<file path="config.mk">
export PLATFORM = ihp-sg13g2
export DESIGN_NAME = clock_mode_ctrl
export DESIGN_NICKNAME = d
export VERILOG_FILES = /design/src/rtl/clock_mode_ctrl.sv
export SDC_FILE = /design/constraint.sdc
export NUM_CORES = 1
export LEC_CHECK = 0
export BUFFER_PORTS_ARGS = -buffer_cell sg13g2_buf_4
export CORE_MARGIN = 30
export CORE_UTILIZATION = 31
export DETAILED_ROUTE_END_ITERATION = 8
export PLACE_DENSITY_LB_ADDON = 0.2
export RECOVER_POWER = 25
export SKIP_CTS_REPAIR_TIMING = 1
export SLEW_MARGIN = 20
export SYNTH_ARGS = -nofsm -noshare
export SYNTH_HDL_FRONTEND = slang
export SYNTH_SLANG_ARGS = --single-unit
</file>
<file path="constraint.sdc">
create_clock -name clk -period 1.39 [get_ports clk]
set_input_delay 0.278 -clock clk [delete_from_list [all_inputs] [get_ports clk]]
set_output_delay 0.278 -clock clk [all_outputs]
set_load 0.03 [all_outputs]
</file>
<file path="src/rtl/clock_mode_ctrl.sv">
// Mode, adjust and alarm controller for a BCD wall clock: debounces the three keys,
// sequences the set modes, pulses the time-counter adjust strobes and owns the buzzer.
module clock_mode_ctrl #(
    parameter int DEB_CYCLES = 4,
    parameter int RING_SECS  = 30
) (
    input  logic        clk,
    input  logic        rst,
    input  logic        tick_1hz,
    input  logic        btn_mode,
    input  logic        btn_inc,
    input  logic        btn_stop,
    input  logic [23:0] cur_time,
    output logic        run_en,
    output logic        inc_hour,
    output logic        inc_min,
    output logic        inc_sec,
    output logic [15:0] alarm_time,
    output logic        alarm_en,
    output logic        ring,
    output logic [2:0]  mode,
    output logic        blink
);

    localparam int DW = $clog2(DEB_CYCLES + 1);
    localparam int RW = $clog2(RING_SECS + 1);

    typedef enum logic [2:0] {
        ST_RUN     = 3'd0,
        ST_SET_HR  = 3'd1,
        ST_SET_MIN = 3'd2,
        ST_SET_SEC = 3'd3,
        ST_AL_HR   = 3'd4,
        ST_AL_MIN  = 3'd5
    } state_t;

    state_t        state;
    logic [2:0]    keys;
    logic [2:0]    sync1;
    logic [2:0]    sync2;
    logic [2:0]    deb;
    logic [2:0]    deb_d;
    logic [2:0]    press;
    logic [DW-1:0] deb_cnt [3];
    logic [RW-1:0] ring_cnt;
    logic          match;
    logic          match_q;
    logic          mode_ev;
    logic          inc_ev;
    logic          stop_ev;
    logic          state_chg;
    logic          ring_clr;
    logic          ring_set;

    // Key order within the vectors: bit 0 mode, bit 1 inc, bit 2 stop.
    assign keys = {btn_stop, btn_inc, btn_mode};

    // NOTE: the per-key counter array is plain flops, so it is reset with everything else.
    always_ff @(posedge clk or negedge rst) begin
        if (!rst) begin
            sync1 <= '0;
            sync2 <= '0;
            deb   <= '0;
            deb_d <= '0;
            press <= '0;
            for (int i = 0; i < 3; i++) begin
                deb_cnt[i] <= '0;
            end
        end else begin
            sync1 <= keys;
            sync2 <= sync1;
            deb_d <= deb;
            press <= deb & ~deb_d;
            for (int i = 0; i < 3; i++) begin
                if (sync2[i] != deb[i]) begin
                    if (deb_cnt[i] == DW'(DEB_CYCLES - 1)) begin
                        deb[i]     <= sync2[i];
                        deb_cnt[i] <= '0;
                    end else begin
                        deb_cnt[i] <= deb_cnt[i] + DW'(1);
                    end
                end else begin
                    deb_cnt[i] <= '0;
                end
            end
        end
    end

    assign mode_ev = press[0];
    assign inc_ev  = press[1];
    assign stop_ev = press[2];

    assign mode      = state;
    assign run_en    = (state == ST_RUN);
    assign state_chg = mode_ev || (mode > 3'd5);

    assign match = alarm_en && run_en && (cur_time[23:8] == alarm_time) &&
                   (cur_time[7:0] == 8'h00);

    // Leaving RUN (any mode press while in RUN) counts as a clear in the same cycle.
    assign ring_clr = (stop_ev && ring) || !alarm_en || !run_en || mode_ev;
    assign ring_set = match && !match_q;

    function automatic logic [7:0] bcd_inc(input logic [7:0] v, input logic [7:0] top);
        if (v == top) begin
            return 8'h00;
        end
        if (v[3:0] == 4'd9) begin
            return {v[7:4] + 4'd1, 4'd0};
        end
        return {v[7:4], v[3:0] + 4'd1};
    endfunction

    // NOTE: every register here uses <= so all decisions see the pre-edge state.
    always_ff @(posedge clk or negedge rst) begin
        if (!rst) begin
            state      <= ST_RUN;
            inc_hour   <= 1'b0;
            inc_min    <= 1'b0;
            inc_sec    <= 1'b0;
            alarm_time <= 16'h0000;
            alarm_en   <= 1'b0;
            ring       <= 1'b0;
            ring_cnt   <= '0;
            match_q    <= 1'b0;
            blink      <= 1'b0;
        end else begin
            inc_hour <= 1'b0;
            inc_min  <= 1'b0;
            inc_sec  <= 1'b0;
            match_q  <= match;

            // A mode press always wins; the inc event of the same cycle is dropped.
            case (state)
                ST_RUN: begin
                    if (mode_ev) begin
                        state <= ST_SET_HR;
                    end else if (inc_ev && !ring) begin
                        alarm_en <= ~alarm_en;
                    end
                end
                ST_SET_HR: begin
                    if (mode_ev) begin
                        state <= ST_SET_MIN;
                    end else if (inc_ev) begin
                        inc_hour <= 1'b1;
                    end
                end
                ST_SET_MIN: begin
                    if (mode_ev) begin
                        state <= ST_SET_SEC;
                    end else if (inc_ev) begin
                        inc_min <= 1'b1;
                    end
                end
                ST_SET_SEC: begin
                    if (mode_ev) begin
                        state <= ST_AL_HR;
                    end else if (inc_ev) begin
                        inc_sec <= 1'b1;
                    end
                end
                ST_AL_HR: begin
                    if (mode_ev) begin
                        state <= ST_AL_MIN;
                    end else if (inc_ev) begin
                        alarm_time[15:8] <= bcd_inc(alarm_time[15:8], 8'h23);
                    end
                end
                ST_AL_MIN: begin
                    if (mode_ev) begin
                        state <= ST_RUN;
                    end else if (inc_ev) begin
                        alarm_time[7:0] <= bcd_inc(alarm_time[7:0], 8'h59);
                    end
                end
                default: begin
                    state <= ST_RUN;
                end
            endcase

            if (ring_clr) begin
                ring     <= 1'b0;
                ring_cnt <= '0;
            end else if (ring_set) begin
                ring     <= 1'b1;
                ring_cnt <= '0;
            end else if (ring && tick_1hz) begin
                if (ring_cnt == RW'(RING_SECS - 1)) begin
                    ring     <= 1'b0;
                    ring_cnt <= '0;
                end else begin
                    ring_cnt <= ring_cnt + RW'(1);
                end
            end

            if (state_chg || run_en) begin
                blink <= 1'b0;
            end else if (tick_1hz) begin
                blink <= ~blink;
            end
        end
    end

endmodule

</file>
==> flow_metrics.tcl, run 1 <==
set metrics [dict create \
    status "finished clean" \
    wl_per_cell_um 27.3 \
    routed_via_density 5.74 \
    maxSlewViolCount 0 \
    drv_cap 0 \
    dp_hpwl_mm 7.70 \
    rsz0062_at_grt "false" \
    drt-metal2-wl_mm 5.42 \
    drv_fanout 0 \
    drive_above_1_share 0.192 \
    cts.root.buffer_cell "buf_4" \
    drtAntennaViolNets 0 \
    r2r_slack_ns 0.18 \
    fin_nets 374 \
    hold_violations 0 \
    grt_util_all_layers 0.0392 \
    p_leak_nw 601 \
    cp-startpoint "mode[2]" \
    syn_inst 260 \
    ys_seq_area_frac 0.560 \
    start_kind "flop" \
    antenna_found_initial 0 \
    htreeDepth 3 \
    core_area_um2 15000 \
    grt_overflow 0 \
    crit_path_end_kind "output pin" \
    area_growth_pct 21.6 \
    n_tap_cell 0 \
    syn_avg_cell_area_um2 18.5 \
    diodes 0 \
    critical_path_required_ns 1.11 \
    synth.area.top_cells "dfrbpq_1 56%, xnor2_1 10%, nor2_1 3.5%" \
    reg2reg_depth 4 \
    initial_core_util 0.320 \
    detail_route.first_pass.iterations 4 \
    cts_num_sinks 55 \
    switching_power_w 0.000962 \
    min_from "sync1[2]" \
    fin_setup_tns_ns 0 \
    wirelength_mm 9.37 \
    synth_most_common_cell "dfrbpq_1" \
    grt_pass1_wl_mm 14.8 \
    worstHoldPathType "flop to flop" \
    setup_viol 0 \
    syn_nets 290 \
    max_freq_ghz 0.794 \
    ys_seq_elements 55 \
    ir_worst_vdd_v 0.0121 \
    r2r-end "alarm_time[7]" \
    instances_no_fill 343 \
    netlist_top_cells_count "55 x dfrbpq_1, 33 x xnor2_1, 23 x nor2_1" \
    hold_slack_ns 0.198 \
    dieArea_um2 34100 \
    gp_congestion 0.515 \
    skew_ns 0.00318 \
    cts_inserted_buffers 9 \
    cts_tree "built" \
    p_int_w 0.00323 \
    p_clk_frac 0.133 \
    drc 0 \
    worst_pin_slew_ns 0.287 \
    post-place-cells 333 \
    timing.final.crit_share 0.906 \
    grt_pass1_vias 2165 \
    powerDensity_nw_per_um2 716 \
    io_pins 56 \
    die_y_um 185 \
    combPwrFrac 0.213 \
    slew_headroom 0.886 \
    clk_pin_slew_worst_paths_ns 0.05 \
    via_count 1968 \
    synth_cell_types 28 \
    portBuffers 55 \
    synth_top_area_frac 0.560 \
    clock_latency_ns 0.23 \
    cp_data_arrival_time_ns 0.98 \
    synth_ff_type "dfrbpq_1" \
    clock_path_buffers 2 \
    synth_top_area_cell "dfrbpq_1" \
    crit_type "flop to output pin" \
    reg2reg_from "mode[2]" \
    fin_util 0.389 \
    dr_wl_metal3_mm 3.89 \
    num_rows 32 \
    worst-path-max-fanout 8 \
    ys_warn_count 1 \
    period_minus_slack_ns 1.26 \
    drtIter0Drc 109 \
    netlist_area_um2 4810 \
    wl_metal4_um 52 \
    die_w_um 185 \
    switching_share 0.230 \
    grt_start_max_net_pins 9 \
    worstSetupEndpoint "run_en" \
    power.share.sequential 0.654 \
]
==> logic make-up (layout without fill, tap and decap cells) <==
family	after synthesis	after routing	share of synthesized area
simple gates	117	117	0.231
xor+xnor	34	34	0.103
buf+inv	17	100	0.0245
compound gates	32	32	0.0630
flops	55	55	0.560
mux	5	5	0.0189
==> worst min path at each step <==
stage / endpoint / slack (ns) / cells past startpoint
6_report: sync2[2] / 0.20 / 0
5_1_grt: sync2[2] / 0.20 / 0
4_1_cts: sync1[2] / 0.11 / 1
3_5_place_dp: sync2[2] / 0.18 / 0
3_3_place_gp: sync2[1] / 0.18 / 0
2_1_floorplan: sync2[0] / 0.18 / 0
==> state kept, by name, indices dropped and copies added (netlist names) <==
register / count
inc_sec: 1
inc_hour: 1
match_q: 1
alarm_time: 16
ring_cnt: 5
deb_cnt: 9
inc_min: 1
ring: 1
alarm_en: 1
blink: 1
sync2: 3
deb_d: 3
sync1: 3
deb: 3
press: 3
mode: 3
==> power groups by stage <==
stage	combinational, W	sequential [W]	clock [W]
2_1_floorplan	0.000460	0.00285	0
3_3_place_gp	0.000909	0.00277	0
3_5_place_dp	0.000917	0.00278	0
4_1_cts	0.000923	0.00275	0.000591
5_1_grt	0.000991	0.00277	0.000643
6_report	0.000891	0.00274	0.000558
==> metal layers <==
metal / up-vias / share of wire / GRT usage
Metal5: - / 0.00064 / 0
Metal4: 2 / 0.0056 / 0
Metal3: 13 / 0.41 / 0.0570
Metal2: 850 / 0.58 / 0.105
Metal1: 1103 / - / -
==> critical path: stages (launching register included) <==
cell and delay (ns):
dfrbpq_1 0.25, nor3_2 0.15, buf_1 0.19, buf_4 0.16
==> final cells by class <==
class | instances | area [µm²]
fillers | 956 | 9190
flip-flops and latches | 55 | 2690
multi-input cells | 188 | 2000
repair buffers | 76 | 945
clock buffers | 9 | 131
inverters | 14 | 76.2
clock inverters | 1 | 5.44
==> through the flow <==
step	cell area, µm²	total power [W]	setup slack [ns]
after global routing	5850	0.00440	0.0184
after CTS	5860	0.00426	0.0872
after floorplan	4810	0.00331	0.124
final	5850	0.00419	0.131
after global placement	5730	0.00368	0.202
after detailed placement	5730	0.00370	0.171
==> placed cells by master (no fill, tap or decap) <==
cell type / netlist / layout
buf_4: 0 / 60
a21oi_1: 17 / 17
nor2_1: 23 / 23
nand2b_1: 8 / 8
nor3_2: 1 / 1
xor2_1: 1 / 1
buf_2: 2 / 1
or2_1: 3 / 3
and4_1: 3 / 3
or3_1: 2 / 2
nor4_2: 3 / 3
or2_2: 1 / 1
a21o_1: 3 / 3
dfrbpq_1: 55 / 55
a22oi_1: 1 / 1
xnor2_1: 33 / 33
dlygate4sd2_1: 0 / 3
nand3_1: 7 / 7
o21ai_1: 11 / 11
and2_1: 6 / 6
nor4_1: 8 / 8
nor3_1: 8 / 8
and3_1: 4 / 4
buf_1: 0 / 21
nor2b_1: 11 / 11
nand3b_1: 1 / 1
nand2_1: 17 / 17
inv_1: 14 / 15
mux2_1: 5 / 5
nand4_1: 11 / 11
(Power assumes the default switching activity.)
==> inputs of run 2 (changes only) <==
--- a/config.mk
+++ b/config.mk
@@ -5,6 +5,7 @@
 export SDC_FILE = /design/constraint.sdc
 export NUM_CORES = 1
 export LEC_CHECK = 0
+export ABC_AREA = 1
 export BUFFER_PORTS_ARGS = -buffer_cell sg13g2_buf_4
 export CORE_MARGIN = 30
 export CORE_UTILIZATION = 31
==> run 2 against run 1 <==
Net effect: synthesized cell count rose by 26%; cell count is 18% higher; utilization fell by 0.58 points; sequential power about the same; global-route usage fell by 0.13 points; clock power rose by 4%; area after synthesis is 5.6% higher; combinational power is 7.2% higher; clock-buffer cell count is the same; worst setup slack improved by 0.032 ns; clock skew increased by 0.0058 ns; first-iteration DRC count fell by 40%; critical path type is now flop to flop.
==> flow_metrics.tcl, run 2 <==
set metrics [dict create \
    cp_data_arrival_time_ns 1.34 \
    use_metal4 0 \
    syn_nets 357 \
    portBuffers 55 \
    reg2reg_depth 12 \
    worstHoldPathType "flop to flop" \
    ys_seq_elements 55 \
    drtIter0Drc 65 \
    min_to "sync2[2]" \
    syn_avg_cell_area_um2 15.5 \
    path_cells "inv_4, nand2_2, nor3_2, inv_2, nor2_2, nand2_2, nor2_2, inv_2, nor2_2, inv_2, nor2_2, xor2_1" \
    grt_util_all_layers 0.0379 \
    ys_warn_count 1 \
    antenna_found_initial 0 \
    crit_type "flop to flop" \
    cts_tree "built" \
    r2r_slack_ns 0.16 \
    drv_cap 0 \
    layout_commonest_cell "buf_4" \
    grt_pass1_wl_mm 15.0 \
    critical_path_required_ns 1.51 \
    min_from "sync1[2]" \
    dieArea_um2 35300 \
    die_y_um 188 \
    skew_ns 0.00899 \
    hold_violations 0 \
    ys_seq_area_frac 0.530 \
    netlist_top_cells_count "55 x dfrbpq_1, 55 x nand2_1, 46 x inv_1" \
    n_tap_cell 0 \
    dp_hpwl_mm 8.24 \
    crit_family "simple AND/OR/NAND/NOR gates" \
    drc 0 \
    cts_inserted_buffers 9 \
    clock_latency_ns 0.24 \
    worst-path-max-fanout 6 \
    num_rows 33 \
    via_count 2229 \
    cts.root.buffer_cell "buf_4" \
    rsz0062_at_grt "false" \
    cp_slowest_cell "dfrbpq_1" \
    wirelength_mm 9.75 \
    fin_setup_tns_ns 0 \
    clock_path_buffers 2 \
    worst_pin_slew_ns 0.262 \
    synth_top_area_cell "dfrbpq_1" \
    synth_ff_type "dfrbpq_1" \
    period_minus_slack_ns 1.23 \
    powerDensity_nw_per_um2 701 \
    core_area_um2 15900 \
    ir_worst_vdd_v 0.00469 \
    wl_per_cell_um 24.1 \
    max_freq_ghz 0.814 \
    syn_inst 327 \
    drive_above_1_share 0.195 \
    crit_buf_inv 4 \
    p_leak_nw 642 \
    drv_fanout 0 \
    gp_congestion 0.525 \
    htreeDepth 3 \
    holdPathStages 0 \
    synth_top_area_frac 0.530 \
    top_regs "alarm_time (16), deb_cnt (9), ring_cnt (5)" \
    synth_cell_types 28 \
    r2r-end "alarm_time[7]" \
    grtUsagemetal2 0.0973 \
    fillers 1016 \
    maxSlewViolCount 0 \
    slew_headroom 0.895 \
    detail_route.first_pass.iterations 4 \
    crit_top_cell "nor2_2" \
    reg2reg_from "press[0]" \
    final_cell_mix "60 x buf_4, 55 x nand2_1, 55 x dfrbpq_1" \
    status "finished clean" \
    drtAntennaViolNets 0 \
    routed_via_density 5.50 \
    cp.depth 12 \
    slowest_delay_ns 0.23 \
    seq_area_um2 2690 \
    die_w_um 188 \
    crit_path_end_kind "flop" \
    grtUsagemetal3 0.0584 \
    grt_start_max_net_pins 9 \
    busiest_layer "Metal2" \
    netlist_area_um2 5080 \
    diodes 0 \
    start_kind "flop" \
    top_register "alarm_time" \
    hold_slack_ns 0.197 \
    clk_pin_slew_worst_paths_ns 0.05 \
    area_growth_pct 20.2 \
    grt_overflow 0 \
    multi_input_area_um2 2080 \
    setup_viol 0 \
    fin_nets 436 \
    timing.final.crit_share 0.883 \
    largest_reg_flops 16 \
    initial_core_util 0.319 \
    synth.area.top_cells "dfrbpq_1 53%, nand2_1 7.9%, nor2_1 6.1%" \
    io_pins 56 \
    grt_pass1_vias 2320 \
    cts_num_sinks 55 \
]
run 2: cell count changes after synthesis, sizes merged, moves of 5 or more:
cell    change
xnor2      -15
nor3       +10
inv        +39
a21oi       -8
nand2      +40
nor2       +25
nand3       +5
nand4       -6
and2        -5
nand2b      -7
xor2       +10
run 2: worst max path at each step:
stage                          endpoint        start  slack (ns)
after CTS                   ring_cnt[3]      mode[1]        0.13
final                     alarm_time[7]     press[0]        0.16
after global routing        ring_cnt[4]      mode[1]       0.007
after global placement      ring_cnt[1]  cur_time[7]        0.15
after detailed placement    ring_cnt[3]  cur_time[7]        0.13
after floorplan           alarm_time[7]      mode[2]        0.18
run 2: through the flow:
stage / cell area [µm²] / utilization / worst slack, ns / instances / total power (W)
6_report: 6110 / 0.383 / 0.162 / 405 / 0.00428
5_1_grt: 6110 / 0.383 / 0.00675 / 405 / 0.00449
4_1_cts: 6120 / 0.384 / 0.127 / 405 / 0.00432
3_5_place_dp: 5980 / 0.375 / 0.129 / 395 / 0.00376
3_3_place_gp: 5980 / 0.375 / 0.148 / 395 / 0.00375
2_1_floorplan: 5080 / - / 0.179 / 327 / 0.00334
run 2: worst register-to-register path, delay by kind of cell (launching register included):
family        cells  stage delay, ns
simple gates      7            0.61
flops             1            0.23
buf+inv           4            0.17
xor+xnor          1            0.10
run 2: kinds of logic after synthesis:
kind of cell | after synthesis | share of synthesized area
mux | 3 | 0.0107
compound gates | 21 | 0.0403
buf+inv | 54 | 0.0618
flops | 55 | 0.530
simple gates | 165 | 0.274
xor+xnor | 29 | 0.0829
run 2: cell type report:
cell class,instances,share of cell area
Inverter,53,0.0499
Multi-Input combinational cell,218,0.340
Sequential cell,55,0.441
Clock inverter,1,0.000892
Timing Repair Buffer,69,0.147
Clock buffer,9,0.0214
run 2: routing by layer:
layer | part of all wire | vias to the layer above | wire length [µm]
Metal5 | 0 | - | 0
Metal2 | 0.57 | 964 | 5550
Metal3 | 0.42 | 22 | 4120
Metal1 | - | 1243 | -
Metal4 | 0.0080 | 0 | 78
run 2: report_power, final:
group          total, W  switching, W  internal (W)
clock network  0.000578      0.000336      0.000241
registers       0.00275      0.000159       0.00259
logic          0.000955      0.000532      0.000422
